[src/rtl/vrf_wb_pkg.sv]
// Shared types and constants for the VRF writeback queue.
package vrf_wb_pkg;

  localparam int DEF_DEPTH  = 8;
  localparam int DEF_DATA_W = 32;
  localparam int DEF_ADDR_W = 8;

  // The ALU drives this pattern on bubbles; it is never a real result.
  localparam logic [31:0] VALU_INVALID = 32'hDEAD_DEAD;

  typedef enum logic [1:0] {
    IDLE = 2'd0,
    RUN  = 2'd1,
    DONE = 2'd2
  } wbq_state_t;

endpackage

[src/rtl/sync_fifo.sv]
// Synchronous FIFO with separate occupancy count so full/empty never alias.
module sync_fifo #(
  parameter  int WIDTH = 40,
  parameter  int DEPTH = 8,
  localparam int PW    = $clog2(DEPTH)
) (
  input  logic             clk,
  input  logic             nrst,
  input  logic             push,
  input  logic             pop,
  input  logic [WIDTH-1:0] wdata,
  output logic [WIDTH-1:0] rdata,
  output logic [PW:0]      count,
  output logic             full,
  output logic             empty
);

  logic [WIDTH-1:0] mem [DEPTH];
  logic [PW-1:0]    wr_ptr;
  logic [PW-1:0]    rd_ptr;
  logic             do_push;
  logic             do_pop;

  assign full    = (count == (PW+1)'(DEPTH));
  assign empty   = (count == '0);
  assign do_push = push && !full;
  assign do_pop  = pop && !empty;
  assign rdata   = mem[rd_ptr];

  always_ff @(posedge clk) begin
    if (!nrst) begin
      wr_ptr <= '0;
      rd_ptr <= '0;
      count  <= '0;
    end else begin
      if (do_push) wr_ptr <= wr_ptr + PW'(1);
      if (do_pop)  rd_ptr <= rd_ptr + PW'(1);
      if (do_push && !do_pop)      count <= count + (PW+1)'(1);
      else if (do_pop && !do_push) count <= count - (PW+1)'(1);
    end
  end

  // Storage is left unreset; the head is masked by empty at the consumer.
  always_ff @(posedge clk) begin
    if (do_push) mem[wr_ptr] <= wdata;
  end

endmodule

[src/rtl/vrf_wb_queue.sv]
// Buffers valid ALU results and writes them to the VRF at base+element offsets,
// retiring the vector with a one-cycle done pulse.
module vrf_wb_queue
  import vrf_wb_pkg::*;
#(
  parameter  int DEPTH  = DEF_DEPTH,
  parameter  int DATA_W = DEF_DATA_W,
  parameter  int ADDR_W = DEF_ADDR_W,
  localparam int CW     = $clog2(DEPTH) + 1
) (
  input  logic              clk,
  input  logic              nrst,
  input  logic              start,
  input  logic [7:0]        vl,
  input  logic              in_valid,
  input  logic [DATA_W-1:0] in_data,
  input  logic [ADDR_W-1:0] in_addr,
  output logic              full,
  output logic              vrf_we,
  output logic [ADDR_W-1:0] vrf_waddr,
  output logic [DATA_W-1:0] vrf_wdata,
  input  logic              vrf_wready,
  output logic              busy,
  output logic              done,
  output logic              overflow,
  output logic [CW-1:0]     count
);

  wbq_state_t               state;
  logic [7:0]               vl_q;
  logic [7:0]               push_idx;
  logic [7:0]               wr_cnt;
  logic                     qualify;
  logic                     push;
  logic                     pop;
  logic                     fifo_empty;
  logic [ADDR_W-1:0]        elem_addr;
  logic [DATA_W+ADDR_W-1:0] head;

  assign qualify   = (state == RUN) && in_valid &&
                     (in_data != DATA_W'(VALU_INVALID)) && (push_idx < vl_q);
  assign push      = qualify && !full;
  assign pop       = vrf_we && vrf_wready;
  assign elem_addr = in_addr + ADDR_W'(push_idx);

  assign vrf_we    = !fifo_empty;
  assign vrf_waddr = fifo_empty ? '0 : head[ADDR_W-1:0];
  assign vrf_wdata = fifo_empty ? '0 : head[DATA_W+ADDR_W-1:ADDR_W];
  assign busy      = (state != IDLE);
  assign done      = (state == DONE);

  sync_fifo #(
    .WIDTH (DATA_W + ADDR_W),
    .DEPTH (DEPTH)
  ) u_fifo (
    .clk   (clk),
    .nrst  (nrst),
    .push  (push),
    .pop   (pop),
    .wdata ({in_data, elem_addr}),
    .rdata (head),
    .count (count),
    .full  (full),
    .empty (fifo_empty)
  );

  // Retirement is judged on the write that brings wr_cnt up to vl_q.
  always_ff @(posedge clk) begin
    if (!nrst) begin
      state    <= IDLE;
      vl_q     <= '0;
      push_idx <= '0;
      wr_cnt   <= '0;
      overflow <= 1'b0;
    end else begin
      if (pop) wr_cnt <= wr_cnt + 8'd1;
      if (push) push_idx <= push_idx + 8'd1;
      if (qualify && full) overflow <= 1'b1;

      case (state)
        IDLE: begin
          if (start) begin
            vl_q     <= vl;
            push_idx <= '0;
            wr_cnt   <= '0;
            overflow <= 1'b0;
            state    <= (vl != 8'd0) ? RUN : DONE;
          end
        end
        RUN: begin
          if (pop && (wr_cnt + 8'd1 == vl_q)) state <= DONE;
        end
        DONE:    state <= IDLE;
        default: state <= IDLE;
      endcase
    end
  end

endmodule

[config.mk]
export PLATFORM = asap7
export DESIGN_NAME = vrf_wb_queue
export DESIGN_NICKNAME = d
export VERILOG_FILES = /design/src/rtl/vrf_wb_pkg.sv /design/src/rtl/sync_fifo.sv /design/src/rtl/vrf_wb_queue.sv
export SDC_FILE = /design/constraint.sdc
export NUM_CORES = 1
export LEC_CHECK = 0
export ABC_AREA = 1
export BUFFER_PORTS_ARGS = -buffer_cell BUFx2_ASAP7_75t_R
export CAP_MARGIN = 15
export CORE_AREA = 1 1 31.2 28.4
export CORNER = BC
export CTS_BUF_LIST = BUFx16f_ASAP7_75t_R
export CTS_CLUSTER_DIAMETER = 50
export DETAILED_ROUTE_END_ITERATION = 6
export DIE_AREA = 0 0 32.2 29.4
export SYNTH_ARGS = -nofsm -noshare
export SYNTH_HDL_FRONTEND = slang
export SYNTH_SLANG_ARGS = --single-unit
[constraint.sdc]
# times in ps, capacitances in fF
create_clock -name clk -period 520 [get_ports clk]
set_input_delay 156 -clock clk [delete_from_list [all_inputs] [get_ports clk]]
set_output_delay 156 -clock clk [all_outputs]
set_load 2 [all_outputs]
==> impl_metrics.tcl, run 1 <==
set metrics [dict create \
    syn_inst 1933 \
    synth.area.top_cells "DFFHQNx1 42%, AO21x1 16%, OA21x2 12%" \
    rsz0062_at_grt "no" \
    overflow 0 \
    min_delay_path_depth 2 \
    yosys_warnings 1 \
    crit_slowest_cell "DFFHQNx3" \
    synthXorXnorAreaFrac_pct 1.54 \
    reg2reg_depth 11 \
    path_clk_slew_ps 13 \
    core_sq_um 822 \
    cts_tree "done" \
    hold_viol 0 \
    cts_hold_buf 0 \
    skew_ps 6.47 \
    worst_hold_slack_ps 43.2 \
    num_vias 16922 \
    synth_comb_area_leader "compound AO/OA/AOI/OAI gates" \
    cp_max_fo 66 \
    critical_path_class "reg2out" \
    layout-drive-gt1-share_pct 27.1 \
    clock_sinks 360 \
    rr_endpoint "u_fifo.count[2]" \
    end_kind "output port" \
    r2r-start "u_fifo.count[2]" \
    synth_simple_gate_area_share_pct 15.0 \
    die_width_microns 32.2 \
    cts_buffers 21 \
    setup_viol 0 \
    r2r_slack_ps 164 \
    path_common_cell "AO21x1" \
    yosysTopAreaCellShare_pct 41.8 \
    detailed_place_hpwl_mm 3.61 \
    die_h_microns 29.4 \
    post_cts_resized 0 \
    fill_cells 3693 \
    clock_latency_ps 60 \
    die-area_sq_um 947 \
    layout.nets 1982 \
    synth-compound-area-share_pct 34.2 \
    required_ps 364 \
    drtIter0Drc 326 \
    synthAdderAreaFrac_pct 0.569 \
    synth_seq_cells 360 \
    max_freq_mhz 2120 \
    post-route-util_pct 32.2 \
    period_share_pct 90.9 \
    crit_chain "INVx3, BUFx6f, AO21x1, AO21x1, AO21x1, AOI21x1, BUFx2" \
    fin_tns_setup_ps 0 \
    ys_types 29 \
    maxSlewHeadroom_pct 48.3 \
    numPortBuffers 101 \
    track_usage_pct 7.10 \
    cts_buffer_depth 3 \
    crit_arrival_ps 317 \
    wl_per_cell_microns 2.61 \
    cts_max_level 1 \
    drtAntennaViolNets 0 \
    worstHoldEndpoint "u_fifo.mem[3][1]" \
    max_cap_violations 0 \
    rows 101 \
    setup_slack_ps 47.2 \
    layout_common_cells "469 x AO21x1, 358 x DFFHQNx1, 315 x NAND2x1" \
    ys.flop_type "DFFHQNx1" \
    p_leak_uw 0.177 \
    antennaDiodeCount 0 \
    crit_path_start_kind "flop" \
    layout_commonest_cell "AO21x1" \
    drtPass1Iterations 4 \
    ys_seq_area_share_pct 41.8 \
    ios 102 \
    cts-root-buf "BUFx16f" \
    grt_max_degree 81 \
    async_flop_share_pct 0 \
    status "completed" \
    p_per_area_nw_per_um2 12500 \
    grt_pass1_wl_mm 8.67 \
    viasPerCell 7.73 \
    area_growth_pct 5.40 \
    maxSlewViolCount 0 \
    drc_errors 0 \
    ir_worst_vdd_v 0.00462 \
    synth_nets 1993 \
    worst_slew_pin_slew_ps 166 \
    place_congestion 0.537 \
    hp-class "reg2reg" \
    grt_pass1_vias 15528 \
    routed_wl_mm 5.72 \
    fin_crit_ps 473 \
    synth_top_area_cell "DFFHQNx1" \
    syn_area_sq_um 251 \
    synth_area_per_cell_sq_um 0.130 \
    dp_slack_ps 74.7 \
    postCtsSetupRepairBufs 0 \
    start_util_pct 30.6 \
    worstHoldStart "u_fifo.mem[3][1]" \
    max_stage_delay_ps 66 \
]
==> registers in the layout (all words and copies together), names as in the netlist, named ones only <==
name,count
u_fifo.mem,320
push_idx,8
vl_q,8
wr_cnt,8
u_fifo.count,4
u_fifo.rd_ptr,3
u_fifo.wr_ptr,3
state,2
overflow,1
==> synth_stat cells, types with 3 or more instances <==
| library cell | n |
|---|---|
| INVx2 | 3 |
| AND3x1 | 9 |
| OA211x2 | 5 |
| OA21x2 | 285 |
| BUFx2 | 128 |
| DFFHQNx1 | 360 |
| NOR2x1 | 50 |
| OAI21x1 | 75 |
| NAND3x1 | 7 |
| AOI21x1 | 56 |
| AND2x2 | 13 |
| XOR2x2 | 19 |
| FAx1 | 7 |
| NAND2x1 | 316 |
| XNOR2x2 | 4 |
| NAND2x2 | 8 |
| BUFx6f | 5 |
| BUFx4f | 20 |
| NOR3x1 | 3 |
| BUFx3 | 25 |
| INVx1 | 57 |
| AO21x1 | 469 |
==> cell families after synthesis <==
kind of cell,count (synthesis)
buf+inv,239
xor+xnor,24
fa+ha+maj,7
simple gates,413
flops,360
compound gates,890
==> report_power, final <==
part           switching (uW)  internal (uW)  total [uW]
combinational             605            565        1170
clock                     397            401         798
sequential               87.7           1250        1340
total                    1090           2210        3300
==> stage by stage <==
stage | std cells | instance area [sq um] | power [uW]
CTS | 2189 | 265 | 3320
finish | 2189 | 265 | 3300
floorplan | 1933 | 251 | 2300
global placement | 2152 | 256 | 2550
global route | 2189 | 265 | 3410
detailed placement | 2152 | 256 | 2550
==> worst max-delay path by stage <==
stage,endpoint,depth (start not counted)
floorplan,u_fifo.mem[0][6],12
global placement,u_fifo.mem[5][35],14
detailed placement,u_fifo.mem[4][30],14
CTS,vrf_wdata[15],7
global route,vrf_wdata[23],6
finish,vrf_wdata[27],7
==> layout make-up <==
| type | count | area (sq um) | share of cell area (%) |
|---|---|---|---|
| Multi-Input combinational cell | 1334 | 129 | 48.7 |
| Sequential cell | 360 | 105 | 39.7 |
| Timing Repair Buffer | 144 | 12.0 | 4.53 |
| Tap cell | 253 | 7.38 | 2.79 |
| Clock buffer | 22 | 7.06 | 2.66 |
| Inverter | 61 | 2.80 | 1.06 |
| Clock inverter | 15 | 1.56 | 0.589 |
==> worst max-delay path, delay by kind of cell, from the launching register on <==
kind / cells / cell delay, ps
buffers and inverters: 3 / 54
AO/OA/AOI/OAI: 4 / 83
flip-flops: 1 / 66
==> routing by layer <==
layer	wire (microns)	track usage, %
M7	0	0
M6	0	0
M5	139	1.21
M4	433	1.44
M3	2650	13.9
M2	2500	18.1
Note: power is estimated with default switching activity, not from simulation.
==> run 2: changes to the inputs <==
--- a/config.mk
+++ b/config.mk
@@ -8,12 +8,16 @@
 export ABC_AREA = 1
 export BUFFER_PORTS_ARGS = -buffer_cell BUFx2_ASAP7_75t_R
 export CAP_MARGIN = 15
+export CELL_PAD_IN_SITES_DETAIL_PLACEMENT = 0
+export CELL_PAD_IN_SITES_GLOBAL_PLACEMENT = 2
 export CORE_AREA = 1 1 31.2 28.4
 export CORNER = BC
 export CTS_BUF_LIST = BUFx16f_ASAP7_75t_R
 export CTS_CLUSTER_DIAMETER = 50
+export CTS_CLUSTER_SIZE = 20
 export DETAILED_ROUTE_END_ITERATION = 6
 export DIE_AREA = 0 0 32.2 29.4
+export PLACE_DENSITY_LB_ADDON = 0.1
 export SYNTH_ARGS = -nofsm -noshare
 export SYNTH_HDL_FRONTEND = slang
 export SYNTH_SLANG_ARGS = --single-unit
==> impl_metrics.tcl, run 2 (synthesized netlist as in run 1, its figures left out) <==
set metrics [dict create \
    cts_tree "done" \
    drtPass1Iterations 4 \
    cts-root-buf "BUFx16f" \
    layout-drive-gt1-share_pct 26.9 \
    p_leak_uw 0.179 \
    viasPerCell 7.62 \
    skew_ps 8.13 \
    grt_pass1_vias 15509 \
    routed_wl_mm 6.24 \
    cts_buffers 21 \
    maxSlewHeadroom_pct 19.1 \
    fin_crit_ps 474 \
    overflow 0 \
    rsz0062_at_grt "no" \
    track_usage_pct 7.77 \
    clock_latency_ps 63 \
    max_freq_mhz 2110 \
    die-area_sq_um 947 \
    post-route-util_pct 32.2 \
    p_per_area_nw_per_um2 12300 \
    required_ps 364 \
    post_cts_resized 0 \
    power.internal_uw 2200 \
    detailed_place_hpwl_mm 3.90 \
    cts_max_level 1 \
    rows 101 \
    drtAntennaViolNets 0 \
    worst_slew_pin_slew_ps 259 \
    num_vias 16704 \
    antennaDiodeCount 0 \
    critical_path_class "reg2out" \
    max_cap_violations 0 \
    wl_per_cell_microns 2.85 \
    period_share_pct 91.1 \
    path_clk_slew_ps 14 \
    layout.nets 1992 \
    maxSlewViolCount 0 \
    largest_reg_flops 320 \
    grt_max_degree 90 \
    core_sq_um 822 \
    cts_buffer_depth 3 \
    clock_sinks 360 \
    area_growth_pct 5.41 \
    grt_pass1_wl_mm 9.24 \
    status "completed" \
    hold_viol 0 \
    die_width_microns 32.2 \
    fin_tns_setup_ps 0 \
    numPortBuffers 101 \
    sw_frac_of_total_pct 32.6 \
    wirelength_m2_mm 2.92 \
    pwr-share-comb_pct 36.0 \
    drc_errors 0 \
    top_register "u_fifo.mem" \
    ios 102 \
    cp_max_fo 40 \
    layout_common_cells "469 x AO21x1, 358 x DFFHQNx1, 315 x NAND2x1" \
    wl_m3_mm 2.89 \
    die_h_microns 29.4 \
    crit_arrival_ps 318 \
    cts_hold_buf 0 \
    clock_power_share_pct 23.0 \
    drtIter0Drc 203 \
    place_congestion 0.530 \
    p_seq_share_pct 41.0 \
    setup_viol 0 \
    layout_commonest_cell "AO21x1" \
    crit_path_start_kind "flop" \
    postCtsSetupRepairBufs 0 \
    routed.top_layer "M5" \
    ir_worst_vdd_v 0.00436 \
    end_kind "output port" \
    fill_cells 3815 \
    hp-class "reg2reg" \
    start_util_pct 30.6 \
    switchingPower_uw 1070 \
    dr_wl_m4_microns 314 \
]
## run 2: changes by cell type in the layout (fill, tap and decap cells not counted), sizes merged
cell / before / now
BUF: 166 / 175
INV: 74 / 69
CKINVDC: 2 / 0
## run 2: layout make-up
cell class	count	area (sq um)	share of cell area [%]
Tap cell	253	7.38	2.79
Timing Repair Buffer	154	13.5	5.08
Sequential cell	360	105	39.6
Multi-Input combinational cell	1334	129	48.7
Clock buffer	21	6.74	2.54
Inverter	61	2.80	1.06
Clock inverter	8	0.452	0.171
## run 2: layer usage
layer / vias up / track usage, %
M2: 9613 / 19.9
M3: 539 / 15.4
M4: 81 / 1.51
M1: 6471 / -
M5: 0 / 1.03
M7: - / 0
M6: 0 / 0
## run 2: power groups by stage
stage | Sequential (uW) | Combinational [uW] | Clock [uW]
3_5_place_dp | 1370 | 1190 | 0
4_1_cts | 1340 | 1190 | 770
6_report | 1340 | 1180 | 752
2_1_floorplan | 1360 | 944 | 0
5_1_grt | 1340 | 1250 | 796
3_3_place_gp | 1370 | 1190 | 0
## run 2: worst max-delay path: stages, from the launching register on
cell      delay [ps]
DFFHQNx2          76
INVx2             40
BUFx6f            37
AO21x1            23
AO21x1            16
AO21x1            17
AOI21x1           11
BUFx2             21
## run 2: path summary, 6_finish.rpt
check / start / to / slack, ps / depth (start not counted)
min: u_fifo.mem[3][1] / u_fifo.mem[3][1] / 43 / 2
min reg2reg: u_fifo.mem[3][1] / u_fifo.mem[3][1] / 43 / 2
max reg2reg: push_idx[0] / u_fifo.mem[6][5] / 99 / 12
max: flop / vrf_wdata[2] / 46 / 7
## run 2: metrics by stage
step | std cells | cell area, sq um | hold slack, ps | total power [uW] | setup WS, ps
after floorplan | 1933 | 251 | 41.6 | 2300 | 91.8
after global placement | 2162 | 258 | 42.5 | 2560 | 7.71
after detailed placement | 2162 | 258 | 42.7 | 2560 | 7.89
after CTS | 2191 | 265 | 43.1 | 3300 | 36.9
after global routing | 2191 | 265 | 44.3 | 3390 | 33.5
final | 2191 | 265 | 43.1 | 3260 | 46.3
==> run 3: changes to the inputs <==
--- a/config.mk
+++ b/config.mk
@@ -10,13 +10,13 @@
 export CAP_MARGIN = 15
 export CELL_PAD_IN_SITES_DETAIL_PLACEMENT = 0
 export CELL_PAD_IN_SITES_GLOBAL_PLACEMENT = 2
-export CORE_AREA = 1 1 31.2 28.4
+export CORE_AREA = 1 1 27.6 25.1
 export CORNER = BC
 export CTS_BUF_LIST = BUFx16f_ASAP7_75t_R
 export CTS_CLUSTER_DIAMETER = 50
 export CTS_CLUSTER_SIZE = 20
 export DETAILED_ROUTE_END_ITERATION = 6
-export DIE_AREA = 0 0 32.2 29.4
+export DIE_AREA = 0 0 28.6 26.1
 export PLACE_DENSITY_LB_ADDON = 0.1
 export SYNTH_ARGS = -nofsm -noshare
 export SYNTH_HDL_FRONTEND = slang
==> constraint.sdc (replaced) <==
# times in ps, capacitances in fF
create_clock -name clk -period 520 [get_ports clk]
set_input_delay 156 -clock clk [delete_from_list [all_inputs] [get_ports clk]]
set_output_delay 156 -clock clk [all_outputs]
set_load 5 [all_outputs]
==> impl_metrics.tcl, run 3 (synthesized netlist as in run 1, its figures left out) <==
set metrics [dict create \
    status "completed" \
    layout.nets 1980 \
    hold_viol 0 \
    r2r-start "push_idx[0]" \
    post_cts_resized 0 \
    critical_path_class "reg2out" \
    grt_pass1_wl_mm 8.69 \
    placed_area_sq_um 256 \
    antennaDiodeCount 0 \
    area_growth_pct 4.55 \
    start_util_pct 39.8 \
    die_h_microns 26.1 \
    p_per_area_nw_per_um2 12800 \
    top_register "u_fifo.mem" \
    clock_power_share_pct 22.2 \
    fin_tns_setup_ps 0 \
    setup_viol 0 \
    rr_endpoint "u_fifo.mem[4][5]" \
    drtPass1Iterations 4 \
    pwr-share-comb_pct 38.1 \
    post-route-util_pct 41.6 \
    cts_buffers 21 \
    layout_common_cells "469 x AO21x1, 358 x DFFHQNx1, 315 x NAND2x1" \
    core_sq_um 631 \
    postCtsSetupRepairBufs 0 \
    p_leak_uw 0.177 \
    die-area_sq_um 746 \
    cts-root-buf "BUFx16f" \
    hp-class "reg2reg" \
    layout_commonest_cell "AO21x1" \
    seqCellArea_sq_um 105 \
    power.internal_uw 2190 \
    wl_per_cell_microns 2.69 \
    skew_ps 6.66 \
    total_power_uw 3360 \
    max_cap_violations 0 \
    multiInputGateArea_sq_um 129 \
    track_usage_pct 9.14 \
    place_congestion 0.542 \
    dr_wl_m4_microns 329 \
    cts_max_level 1 \
    largest_reg_flops 320 \
    num_vias 16718 \
    maxSlewViolCount 0 \
    crit_path_start_kind "flop" \
    drtAntennaViolNets 0 \
    die_width_microns 28.6 \
    p_seq_share_pct 39.7 \
    cts_buffer_depth 3 \
    r2r_slack_ps 114 \
    fin_crit_ps 466 \
    ir_worst_vdd_v 0.00400 \
    worstHoldStart "u_fifo.mem[3][7]" \
    numPortBuffers 101 \
    cts_hold_buf 0 \
    viasPerCell 7.79 \
    clock_latency_ps 61 \
    overflow 0 \
    routed.top_layer "M7" \
    fin_area_sq_um 263 \
    wl_m3_mm 2.71 \
    cts_tree "done" \
    routed_wl_mm 5.77 \
    detailed_place_hpwl_mm 3.50 \
    wirelength_m2_mm 2.60 \
    min_delay_path_depth 2 \
    worstHoldEndpoint "u_fifo.mem[3][7]" \
    cp_max_fo 58 \
    clock_sinks 360 \
    grt_pass1_vias 15197 \
    grt_max_degree 127 \
    end_kind "output port" \
    worst_hold_slack_ps 43.0 \
    fill_cells 3219 \
    switchingPower_uw 1170 \
    maxSlewHeadroom_pct 27.8 \
    ios 102 \
    required_ps 364 \
    period_share_pct 89.7 \
    path_clk_slew_ps 13 \
    drc_errors 0 \
    rsz0062_at_grt "no" \
    rows 88 \
    drtIter0Drc 233 \
    crit_arrival_ps 310 \
    sw_frac_of_total_pct 34.8 \
    max_freq_mhz 2140 \
    reg2reg_depth 12 \
    layout-drive-gt1-share_pct 26.5 \
    worst_slew_pin_slew_ps 231 \
]
-- run 3: through the flow --
stage,worst slack (ps),cells
floorplan,91.8,1933
global placement,21.9,2118
detailed placement,22.7,2118
CTS,48.1,2147
global route,45.6,2147
finish,53.6,2147
-- run 3: how the worst max path moves through the flow --
stage | from | endpoint | slack [ps] | cells past startpoint
detailed placement | in_addr[0] | u_fifo.mem[5][5] | 23 | 12
floorplan | in_addr[0] | u_fifo.mem[0][6] | 92 | 12
CTS | flop | vrf_wdata[0] | 48 | 7
global placement | in_addr[0] | u_fifo.mem[7][5] | 22 | 12
finish | flop | vrf_wdata[22] | 54 | 7
global route | flop | vrf_wdata[22] | 46 | 7
-- run 3: final cells by class --
type                       count  area share (%)
clock inverter                 8           0.172
inverter                      61            1.07
timing repair buffer         142            4.66
tap                          221            2.45
clock buffer                  21            2.56
multi-input combinational   1334            49.1
sequential                   360            40.0
-- run 3: routing by layer --
| layer | up-vias | GRT usage (%) |
|---|---|---|
| M1 | 6445 | - |
| M2 | 9529 | 23.0 |
| M3 | 638 | 18.1 |
| M4 | 102 | 1.72 |
| M5 | 2 | 1.50 |
| M6 | 2 | 0 |
| M7 | - | 0 |
-- run 3: worst max-delay path, cell delays in order (launching register included) --
cell and delay [ps]:
DFFHQNx3 52, INVx3 41, BUFx6f 41, AO21x1 23, AO21x1 16, AO21x1 17, AOI21x1 11, BUFx2 23
-- run 3: power by group through the flow --
stage / sequential [uW] / clock, uW / combinational (uW)
6_report: 1330 / 746 / 1280
4_1_cts: 1330 / 759 / 1290
3_5_place_dp: 1370 / 0 / 1290
2_1_floorplan: 1360 / 0 / 1060
3_3_place_gp: 1370 / 0 / 1290
5_1_grt: 1340 / 787 / 1340
